[src/rtl/risc_fetch_unit_if.sv]
// Bus bundle for the fetch unit: instruction-memory request/response,
// redirect input and the prefetch-queue head presented to the decoder.
interface risc_fetch_unit_if #(
    parameter int PC_W = 5,
    parameter int IR_W = 13
);
    logic            imem_req;
    logic [PC_W-1:0] imem_addr;
    logic            imem_valid;
    logic [IR_W-1:0] imem_rdata;
    logic            redirect;
    logic [PC_W-1:0] redirect_pc;
    logic [IR_W-1:0] ir;
    logic [PC_W-1:0] ir_pc;
    logic            ir_valid;
    logic            ir_ready;
    logic [PC_W-1:0] pc;

    modport master (
        output imem_req, imem_addr, ir, ir_pc, ir_valid, pc,
        input  imem_valid, imem_rdata, redirect, redirect_pc, ir_ready
    );

    modport slave (
        input  imem_req, imem_addr, ir, ir_pc, ir_valid, pc,
        output imem_valid, imem_rdata, redirect, redirect_pc, ir_ready
    );
endinterface

[src/rtl/risc_fetch_unit.sv]
// Instruction fetch unit: single-outstanding request FSM feeding a small
// prefetch FIFO, with redirect flush and stale-response dropping.
//
//   state  | meaning
//   S_REQ  | may issue a fetch when the queue has room for its response
//   S_WAIT | one request outstanding, response will be queued
//   S_DROP | one request outstanding, response will be discarded
module risc_fetch_unit #(
    parameter int          PC_W     = 5,
    parameter int          IR_W     = 13,
    parameter int          DEPTH    = 2,
    parameter int unsigned RESET_PC = 0
) (
    input  logic              clk,
    input  logic              rst,
    risc_fetch_unit_if.master bus
);
    localparam int PTR_W = $clog2(DEPTH);
    localparam int CNT_W = $clog2(DEPTH + 1);
    localparam int ENT_W = PC_W + IR_W;
    localparam logic [PC_W-1:0] RESET_ADDR = PC_W'(RESET_PC);

    typedef enum logic [1:0] {S_REQ, S_WAIT, S_DROP} state_t;

    state_t           state_q, state_d;
    logic [PC_W-1:0]  pc_q, pc_d;
    logic [PC_W-1:0]  req_pc_q, req_pc_d;
    logic [PTR_W-1:0] rd_ptr_q, rd_ptr_d;
    logic [PTR_W-1:0] wr_ptr_q, wr_ptr_d;
    logic [CNT_W-1:0] count_q, count_d;
    logic [ENT_W-1:0] mem_q [DEPTH];
    logic [ENT_W-1:0] mem_d [DEPTH];

    logic issue;
    logic push;
    logic pop;
    logic not_empty;

    assign not_empty = (count_q != '0);

    always_comb begin
        state_d  = state_q;
        pc_d     = pc_q;
        req_pc_d = req_pc_q;
        rd_ptr_d = rd_ptr_q;
        wr_ptr_d = wr_ptr_q;
        count_d  = count_q;
        mem_d    = mem_q;
        issue    = 1'b0;
        push     = 1'b0;
        pop      = not_empty && bus.ir_ready && !bus.redirect;

        case (state_q)
            S_REQ: begin
                if (bus.redirect) begin
                    pc_d = bus.redirect_pc;
                end else if (count_q < CNT_W'(DEPTH)) begin
                    issue    = 1'b1;
                    req_pc_d = pc_q;
                    pc_d     = pc_q + PC_W'(1);
                    state_d  = S_WAIT;
                end
            end
            S_WAIT: begin
                if (bus.redirect) begin
                    pc_d    = bus.redirect_pc;
                    state_d = bus.imem_valid ? S_REQ : S_DROP;
                end else if (bus.imem_valid) begin
                    push    = 1'b1;
                    state_d = S_REQ;
                end
            end
            S_DROP: begin
                if (bus.redirect) begin
                    pc_d = bus.redirect_pc;
                end
                if (bus.imem_valid) begin
                    state_d = S_REQ;
                end
            end
            default: state_d = S_REQ;
        endcase

        // A redirect empties the queue outright; push/pop are already masked.
        if (bus.redirect) begin
            rd_ptr_d = '0;
            wr_ptr_d = '0;
            count_d  = '0;
        end else begin
            if (push) begin
                mem_d[wr_ptr_q] = {req_pc_q, bus.imem_rdata};
                wr_ptr_d        = wr_ptr_q + PTR_W'(1);
            end
            if (pop) begin
                rd_ptr_d = rd_ptr_q + PTR_W'(1);
            end
            case ({push, pop})
                2'b10:   count_d = count_q + CNT_W'(1);
                2'b01:   count_d = count_q - CNT_W'(1);
                default: count_d = count_q;
            endcase
        end
    end

    always_ff @(posedge clk or posedge rst) begin
        if (rst) begin
            state_q  <= S_REQ;
            pc_q     <= RESET_ADDR;
            req_pc_q <= '0;
            rd_ptr_q <= '0;
            wr_ptr_q <= '0;
            count_q  <= '0;
        end else begin
            state_q  <= state_d;
            pc_q     <= pc_d;
            req_pc_q <= req_pc_d;
            rd_ptr_q <= rd_ptr_d;
            wr_ptr_q <= wr_ptr_d;
            count_q  <= count_d;
        end
    end

    // Storage needs no reset: only entries counted by count_q are ever shown.
    always_ff @(posedge clk) begin
        mem_q <= mem_d;
    end

    assign bus.imem_req  = issue && !rst;
    assign bus.imem_addr = pc_q;
    assign bus.pc        = pc_q;
    assign bus.ir_valid  = not_empty;
    assign bus.ir        = not_empty ? mem_q[rd_ptr_q][IR_W-1:0] : '0;
    assign bus.ir_pc     = not_empty ? mem_q[rd_ptr_q][ENT_W-1:IR_W] : '0;

endmodule

[src/flat_wrapper.sv]
// flat-port wrapper written by rule: the top's interface ports become plain ports
module risc_fetch_unit_flat 
#(
    parameter int          PC_W     = 5,
    parameter int          IR_W     = 13,
    parameter int          DEPTH    = 2,
    parameter int unsigned RESET_PC = 0
)
  (clk, rst, bus_imem_req, bus_imem_addr, bus_ir, bus_ir_pc, bus_ir_valid, bus_pc, bus_imem_valid, bus_imem_rdata, bus_redirect, bus_redirect_pc, bus_ir_ready);
  risc_fetch_unit_if #(.PC_W(PC_W), .IR_W(IR_W)) bus_i ();
  input  logic clk;
  input  logic rst;
  output wire logic [$bits(bus_i.imem_req)-1:0] bus_imem_req;
  output wire logic [$bits(bus_i.imem_addr)-1:0] bus_imem_addr;
  output wire logic [$bits(bus_i.ir)-1:0] bus_ir;
  output wire logic [$bits(bus_i.ir_pc)-1:0] bus_ir_pc;
  output wire logic [$bits(bus_i.ir_valid)-1:0] bus_ir_valid;
  output wire logic [$bits(bus_i.pc)-1:0] bus_pc;
  input wire logic [$bits(bus_i.imem_valid)-1:0] bus_imem_valid;
  input wire logic [$bits(bus_i.imem_rdata)-1:0] bus_imem_rdata;
  input wire logic [$bits(bus_i.redirect)-1:0] bus_redirect;
  input wire logic [$bits(bus_i.redirect_pc)-1:0] bus_redirect_pc;
  input wire logic [$bits(bus_i.ir_ready)-1:0] bus_ir_ready;
  assign bus_imem_req = bus_i.imem_req;
  assign bus_imem_addr = bus_i.imem_addr;
  assign bus_ir = bus_i.ir;
  assign bus_ir_pc = bus_i.ir_pc;
  assign bus_ir_valid = bus_i.ir_valid;
  assign bus_pc = bus_i.pc;
  assign bus_i.imem_valid = bus_imem_valid;
  assign bus_i.imem_rdata = bus_imem_rdata;
  assign bus_i.redirect = bus_redirect;
  assign bus_i.redirect_pc = bus_redirect_pc;
  assign bus_i.ir_ready = bus_ir_ready;
  risc_fetch_unit #(.PC_W(PC_W), .IR_W(IR_W), .DEPTH(DEPTH), .RESET_PC(RESET_PC)) u_core (.clk(clk), .rst(rst), .bus(bus_i));
endmodule
[config.mk]
export PLATFORM = asap7
export DESIGN_NAME = risc_fetch_unit_flat
export DESIGN_NICKNAME = d
export VERILOG_FILES = /design/src/rtl/risc_fetch_unit_if.sv /design/src/rtl/risc_fetch_unit.sv /design/src/flat_wrapper.sv
export SDC_FILE = /design/constraint.sdc
export NUM_CORES = 1
export LEC_CHECK = 0
export ABC_AREA = 1
export BUFFER_PORTS_ARGS = -buffer_cell BUFx2_ASAP7_75t_R
export CORE_UTILIZATION = 40
export CORNER = BC
export DETAILED_ROUTE_END_ITERATION = 6
export GPL_ROUTABILITY_DRIVEN = 0
export PLACE_DENSITY_LB_ADDON = 0.25
export SETUP_SLACK_MARGIN = 30.0
export SKIP_LAST_GASP = 1
export SYNTH_ARGS = -nofsm -noshare
export SYNTH_HDL_FRONTEND = slang
export SYNTH_SLANG_ARGS = --single-unit
[constraint.sdc]
# times in ps, capacitances in fF
create_clock -name clk -period 165 [get_ports clk]
set_input_delay 16.5 -clock clk [delete_from_list [all_inputs] [get_ports clk]]
set_output_delay 16.5 -clock clk [all_outputs]
set_load 2 [all_outputs]
==> results_dict.tcl, run 1 <==
set metrics [dict create \
    clock_tree.root_cell "BUFx2" \
    maxCapViolations 0 \
    post-place-ws_ps -1.504 \
    arrival_ps 177 \
    hold_class "in -> reg" \
    power.leakage_nw 38.67 \
    post-route-period-util 1.170 \
    dr.first_iter.drc_count 45 \
    syn_area_um2 39.67 \
    max_freq_mhz 5179 \
    cts_buffers 5 \
    p_per_area_mw_per_mm2 54070 \
    n_antenna_cell 0 \
    critPathSlowestCell "DFFASRHQNx1" \
    violations "negative setup slack" \
    crit_path_end_kind "output port" \
    synth_top_area_cell "DFFHQNx1" \
    vias 2892 \
    ys_seq_area_frac 0.4175 \
    status "complete, but fails checks" \
    areaGrowthSynthToFinish_pct 44.87 \
    drtAntennaViolNets 0 \
    ioPinCount 53 \
    grt_first_pass_wirelength_mm 1.246 \
    grt_setup_unrepaired "yes" \
    synth_area_per_cell_um2 0.1345 \
    fin_ws_ps -28.10 \
    yosysWarningCount 1 \
    synth_top_area_share 0.2646 \
    peakVddDrop_mv 15.99 \
    finalHoldViolCount 0 \
    die_h_um 11.96 \
    clk_pin_slew_ps 34 \
    viasPerCell 5.605 \
    grt_max_degree 39 \
    worst_pin_slew_ps 98.97 \
    fin_skew_ps 4.215 \
    drc 0 \
    grtUsageTotal 0.06783 \
    crit_type "reg -> out" \
    cp_max_fo 2 \
    drive_above_1_share 0.5743 \
    hold_path.startpoint "bus_redirect" \
    cp-startpoint "u_core.state_q[0]" \
    post_drt_wl_per_cell_um 1.436 \
    dieArea_um2 143.0 \
    drtPass1Iterations 3 \
    r2r_start "u_core.state_q[1]" \
    gr-total-overflow 0 \
    syn_inst 295 \
    slew_headroom 0.6907 \
    clkSinkCount 52 \
    clock_path_buffers 2 \
    core_area_um2 96.05 \
    hold-worst-slack_ps 1.935 \
    hpwl_um 493.9 \
    die_w_um 11.96 \
    start_util 0.4130 \
    io_buffers 52 \
    clkLatencyLatePin_ps 44 \
    synth_cell_types 28 \
    final_util 0.5984 \
    crit_family "flip-flops" \
    crit_path_cell_trace "BUFx6f, NAND2x2, NOR2x1, NAND2x1, BUFx3, NOR2x1, BUFx3" \
    r2r_slack_ps -11 \
    cts_tree "built" \
    critPathLaunchType "register" \
    critPathMaxStageDelay_ps 51 \
    crit_required_ps 149 \
    grt_pass1_vias 2844 \
    drv_slew 0 \
    cts_max_level 2 \
    path_buf_inv 3 \
    synthTopCellsByArea "DFFHQNx1 (26%), DFFASRHQNx1 (15%), NAND2x1 (13%)" \
    num_rows 36 \
    min_period_ps 193.1 \
    ys_ff_latch 52 \
    nets 466 \
    wl_um 741 \
    finalSetupViolCount 61 \
]
-- layer usage --
metal | wire length (um) | vias to the layer above | GRT usage
M1 | - | 1218 | -
M2 | 281 | 1554 | 0.1426
M3 | 390 | 95 | 0.1459
M4 | 51 | 25 | 0.02416
M5 | 17 | 0 | 0.01697
M6 | 0 | 0 | 0
M7 | 0 | - | 0
-- synthesized netlist by cell type, drive strengths merged --
cell and instances:
DFFHQN 36, NAND3 3, OAI21 21, INV 36, XNOR2 1, NAND2 60
OA211 18, OR2 4, AO21 11, AND2 1, TIEHI 1, BUF 21
XOR2 2, DFFASRHQN 16, AND3 1, AND4 1, NOR3 2, OA21 16
AOI21 16, AO32 1, NOR2 27
-- path summary, 6_finish.rpt --
check,end,depth (start not counted)
max,bus_imem_req,7
min,u_core.rd_ptr_q,3
max reg2reg,u_core.count_q[1],9
min reg2reg,u_core.mem_q[0],1
max in group asynchronous,u_core.wr_ptr_q,3
min in group asynchronous,u_core.state_q[0],3
-- power by group --
group	switching (mW)	internal, mW	total [mW]
registers	0.207	0.859	1.07
clock network	0.163	0.0594	0.223
logic	0.820	0.999	1.82
-- metrics by stage --
stage / area [um^2] / total power [mW] / instances / TNS (ps)
final: 57.47 / 3.108 / 516 / -699.7
after global routing: 57.47 / 3.225 / 516 / -1028
after CTS: 55.33 / 2.978 / 507 / -606.1
after detailed placement: 46.22 / 2.442 / 432 / -5.834
after global placement: 46.22 / 2.427 / 432 / 0
after floorplan: 40.82 / 2.140 / 310 / -128.0
-- worst reg2reg max path, stage delays in order, from the launching register on --
cell and delay, ps:
DFFASRHQNx1 47, BUFx3 18, BUFx3 14, BUFx6f 14
NAND2x2 10, OAI21x1 12, BUFx3 21, NAND3x1 13
NAND2x1 9, NOR2x1 8
-- placed cells by master (no fill, tap or decap), drive strengths merged --
master / synthesis / final
AND2: 1 / 1
AND3: 1 / 1
AND4: 1 / 1
AO21: 11 / 11
AO32: 1 / 1
AOI21: 16 / 16
BUF: 21 / 150
DFFASRHQN: 16 / 16
DFFHQN: 36 / 36
INV: 36 / 39
NAND2: 60 / 62
NAND3: 3 / 3
NOR2: 27 / 27
NOR3: 2 / 2
OA21: 16 / 16
OA211: 18 / 18
OAI21: 21 / 21
OR2: 4 / 4
TIEHI: 1 / 16
XNOR2: 1 / 1
XOR2: 2 / 2
-- area by class of cell --
class | count | area, um^2
Clock buffer | 6 | 0.4374
Clock inverter | 2 | 0.1895
Fill cell | 506 | 38.58
Inverter | 36 | 1.837
Multi-Input combinational cell | 187 | 21.93
Sequential cell | 52 | 16.56
Tap cell | 72 | 2.100
Tie cell | 16 | 0.6998
Timing Repair Buffer | 144 | 13.63
Timing Repair inverter | 1 | 0.08748
-- cell families after synthesis --
kind of cell	after synthesis	synth area share
buffers and inverters	57	0.09519
other	1	0.001103
AND/OR/NAND/NOR	99	0.2440
flip-flops	52	0.4175
AO/OA/AOI/OAI	83	0.2301
XOR/XNOR	3	0.01213
-- sequential cells by signal, summed over array words and instances (netlist names) --
register,flops
u_core.bus.imem_addr,5
u_core.wr_ptr_q,1
u_core.count_q,2
u_core.state_q,2
u_core.rd_ptr_q,1
u_core.req_pc_q,5
u_core.mem_q,36
-- what timing repair did --
action / 4_1_cts / 5_1_grt
endpoints found under the hold margin: 50 / 0
setup endpoints to repair: 81 / 81
cloned: 8 / 0
pin swaps: 12 / 20
hold buffers: 35 / 0
resized for setup: 73 / 30
setup buffers: 24 / 9
Power figures use the tool's default switching activity.
==> run 2, diff against run 1 <==
--- a/config.mk
+++ b/config.mk
@@ -17,3 +17,4 @@
 export SYNTH_ARGS = -nofsm -noshare
 export SYNTH_HDL_FRONTEND = slang
 export SYNTH_SLANG_ARGS = --single-unit
+export TNS_END_PERCENT = 20
==> results_dict.tcl, run 2 (synthesis gave the netlist of run 1 again) <==
set metrics [dict create \
    status "complete, but fails checks" \
    violations "negative setup slack" \
    fin_ws_ps -32.35 \
    viasPerCell 5.526 \
    top_register "u_core.mem_q" \
    grtUsageTotal 0.06158 \
    grt_setup_unrepaired "yes" \
    grt_first_pass_wirelength_mm 1.146 \
    dr.first_iter.drc_count 67 \
    seq_area_um2 16.56 \
    layout.cells.most_common "BUFx2" \
    peakVddDrop_mv 13.32 \
    finalPower_mw 2.754 \
    clkLatencyLatePin_ps 43 \
    io_buffers 52 \
    crit_required_ps 149 \
    start_util 0.4130 \
    post_drt_wl_per_cell_um 1.382 \
    grt_pass1_vias 2657 \
    min_period_ps 197.4 \
    arrival_ps 181 \
    die_h_um 11.96 \
    drtPass1Iterations 4 \
    num_rows 36 \
    vias 2702 \
    cp_max_fo 3 \
    wl_m3_um 333 \
    crit_type "reg -> out" \
    m2_length_um 272 \
    crit_path_cell_trace "BUFx3, NAND2x2, NOR2x1, NAND2x1, BUFx3, NOR2x1, BUFx3" \
    r2r_start "u_core.state_q[0]" \
    p_int_mw 1.712 \
    r2r_end "u_core.req_pc_q[0]" \
    finalSetupViolCount 57 \
    slew_headroom 0.6750 \
    stdcell_count 489 \
    hold_class "in -> reg" \
    dieArea_um2 143.0 \
    holdPathEnd "u_core.state_q[1]" \
    nets 439 \
    post-route-period-util 1.196 \
    p_per_area_mw_per_mm2 54330 \
    cts_tree "built" \
    n_antenna_cell 0 \
    die_w_um 11.96 \
    cts_max_level 2 \
    path_buf_inv 3 \
    critPathSlowestCell "DFFASRHQNx1" \
    power.leakage_nw 29.35 \
    clock_path_buffers 2 \
    final_util 0.5276 \
    gr-total-overflow 0 \
    critPathLaunchType "register" \
    wl_um 676 \
    multi_input_area_um2 19.35 \
    fillers 545 \
    p_seq_frac 0.380 \
    cts_buffers 5 \
    drv_slew 0 \
    wl_m4_um 49 \
    hpwl_um 483.7 \
    p_sw_frac 0.3784 \
    max_freq_mhz 5067 \
    clock_tree.root_cell "BUFx2" \
    worst_path_most_repeated_cell "BUFx3" \
    crit_path_end_kind "output port" \
    fin_skew_ps 4.190 \
    clkSinkCount 52 \
    placedCellCount 432 \
    finalHoldViolCount 0 \
    r2r_cells 9 \
    drc 0 \
    areaGrowthSynthToFinish_pct 27.75 \
    crit_family "flip-flops" \
    hold_depth 4 \
    ioPinCount 53 \
    maxCapViolations 0 \
    largest_register_ffs 36 \
    hold_path.startpoint "bus_redirect" \
    p_comb_frac 0.537 \
    clk_pin_slew_ps 34 \
    grt_max_degree 35 \
    mostFrequentLayoutCells "BUFx2 (92), NAND2x1 (56), DFFHQNx1 (36)" \
    switchingPower_mw 1.042 \
    hold-worst-slack_ps 3.652 \
    r2r_slack_ps -14 \
    core_area_um2 96.05 \
    clkPwrFrac 0.082 \
    drive_above_1_share 0.4436 \
    drtAntennaViolNets 0 \
    critPathMaxStageDelay_ps 49 \
    worst_pin_slew_ps 104.0 \
]
-- run 2: per-stage QoR --
stage                     setup WS (ps)  setup TNS, ps  area, um^2
after floorplan                  -5.660         -126.0       40.47
after global placement           0.6620              0       46.13
after detailed placement         -4.506         -20.81       46.13
after CTS                        -34.86         -587.6       50.17
after global routing             -41.44          -1073       50.68
final                            -32.35         -686.0       50.68
-- run 2: layout make-up --
cell class	instances	area share
clock buffer	6	0.009494
multi-input combinational	185	0.3818
inverter	36	0.03193
sequential	52	0.3268
tap	72	0.04143
timing repair buffer	120	0.1913
tie	16	0.01381
clock inverter	2	0.003452
-- run 2: what timing repair did --
action | in CTS | in global routing
gates cloned | 2 | 0
endpoints found under the setup margin | 81 | 81
pin swaps | 3 | 2
gates resized for setup | 5 | 0
hold buffers | 35 | 1
setup buffers | 6 | 5
endpoints found under the hold margin | 50 | 1
-- run 2: worst min-delay path, stage by stage --
cell and delay (ps):
BUFx2 15, NOR2x2 11, INVx1 6, AND4x1 12
-- run 2: power by group through the flow --
stage,Combinational (mW),Clock [mW],Sequential [mW]
3_5_place_dp,1.36,0,1.08
6_report,1.48,0.226,1.05
5_1_grt,1.56,0.244,1.07
2_1_floorplan,1.06,0,1.05
3_3_place_gp,1.35,0,1.08
4_1_cts,1.46,0.231,1.05
-- run 2: worst max path at each step --
stage	startpoint	to	slack, ps	depth (start not counted)
after floorplan	u_core.state_q[1]	u_core.mem_q[10]	-6	7
after global placement	u_core.state_q[0]	u_core.req_pc_q[1]	0.7	7
after detailed placement	u_core.state_q[0]	u_core.req_pc_q[2]	-5	7
after CTS	u_core.state_q[0]	bus_imem_req	-35	7
after global routing	u_core.state_q[1]	bus_imem_req	-41	7
final	u_core.state_q[0]	bus_imem_req	-32	7
-- run 2: layer usage --
metal | track usage | part of all wire
M7 | 0 | 0
M2 | 0.1344 | 0.40
M4 | 0.02473 | 0.072
M6 | 0 | 0
M5 | 0.01459 | 0.031
M3 | 0.1268 | 0.49
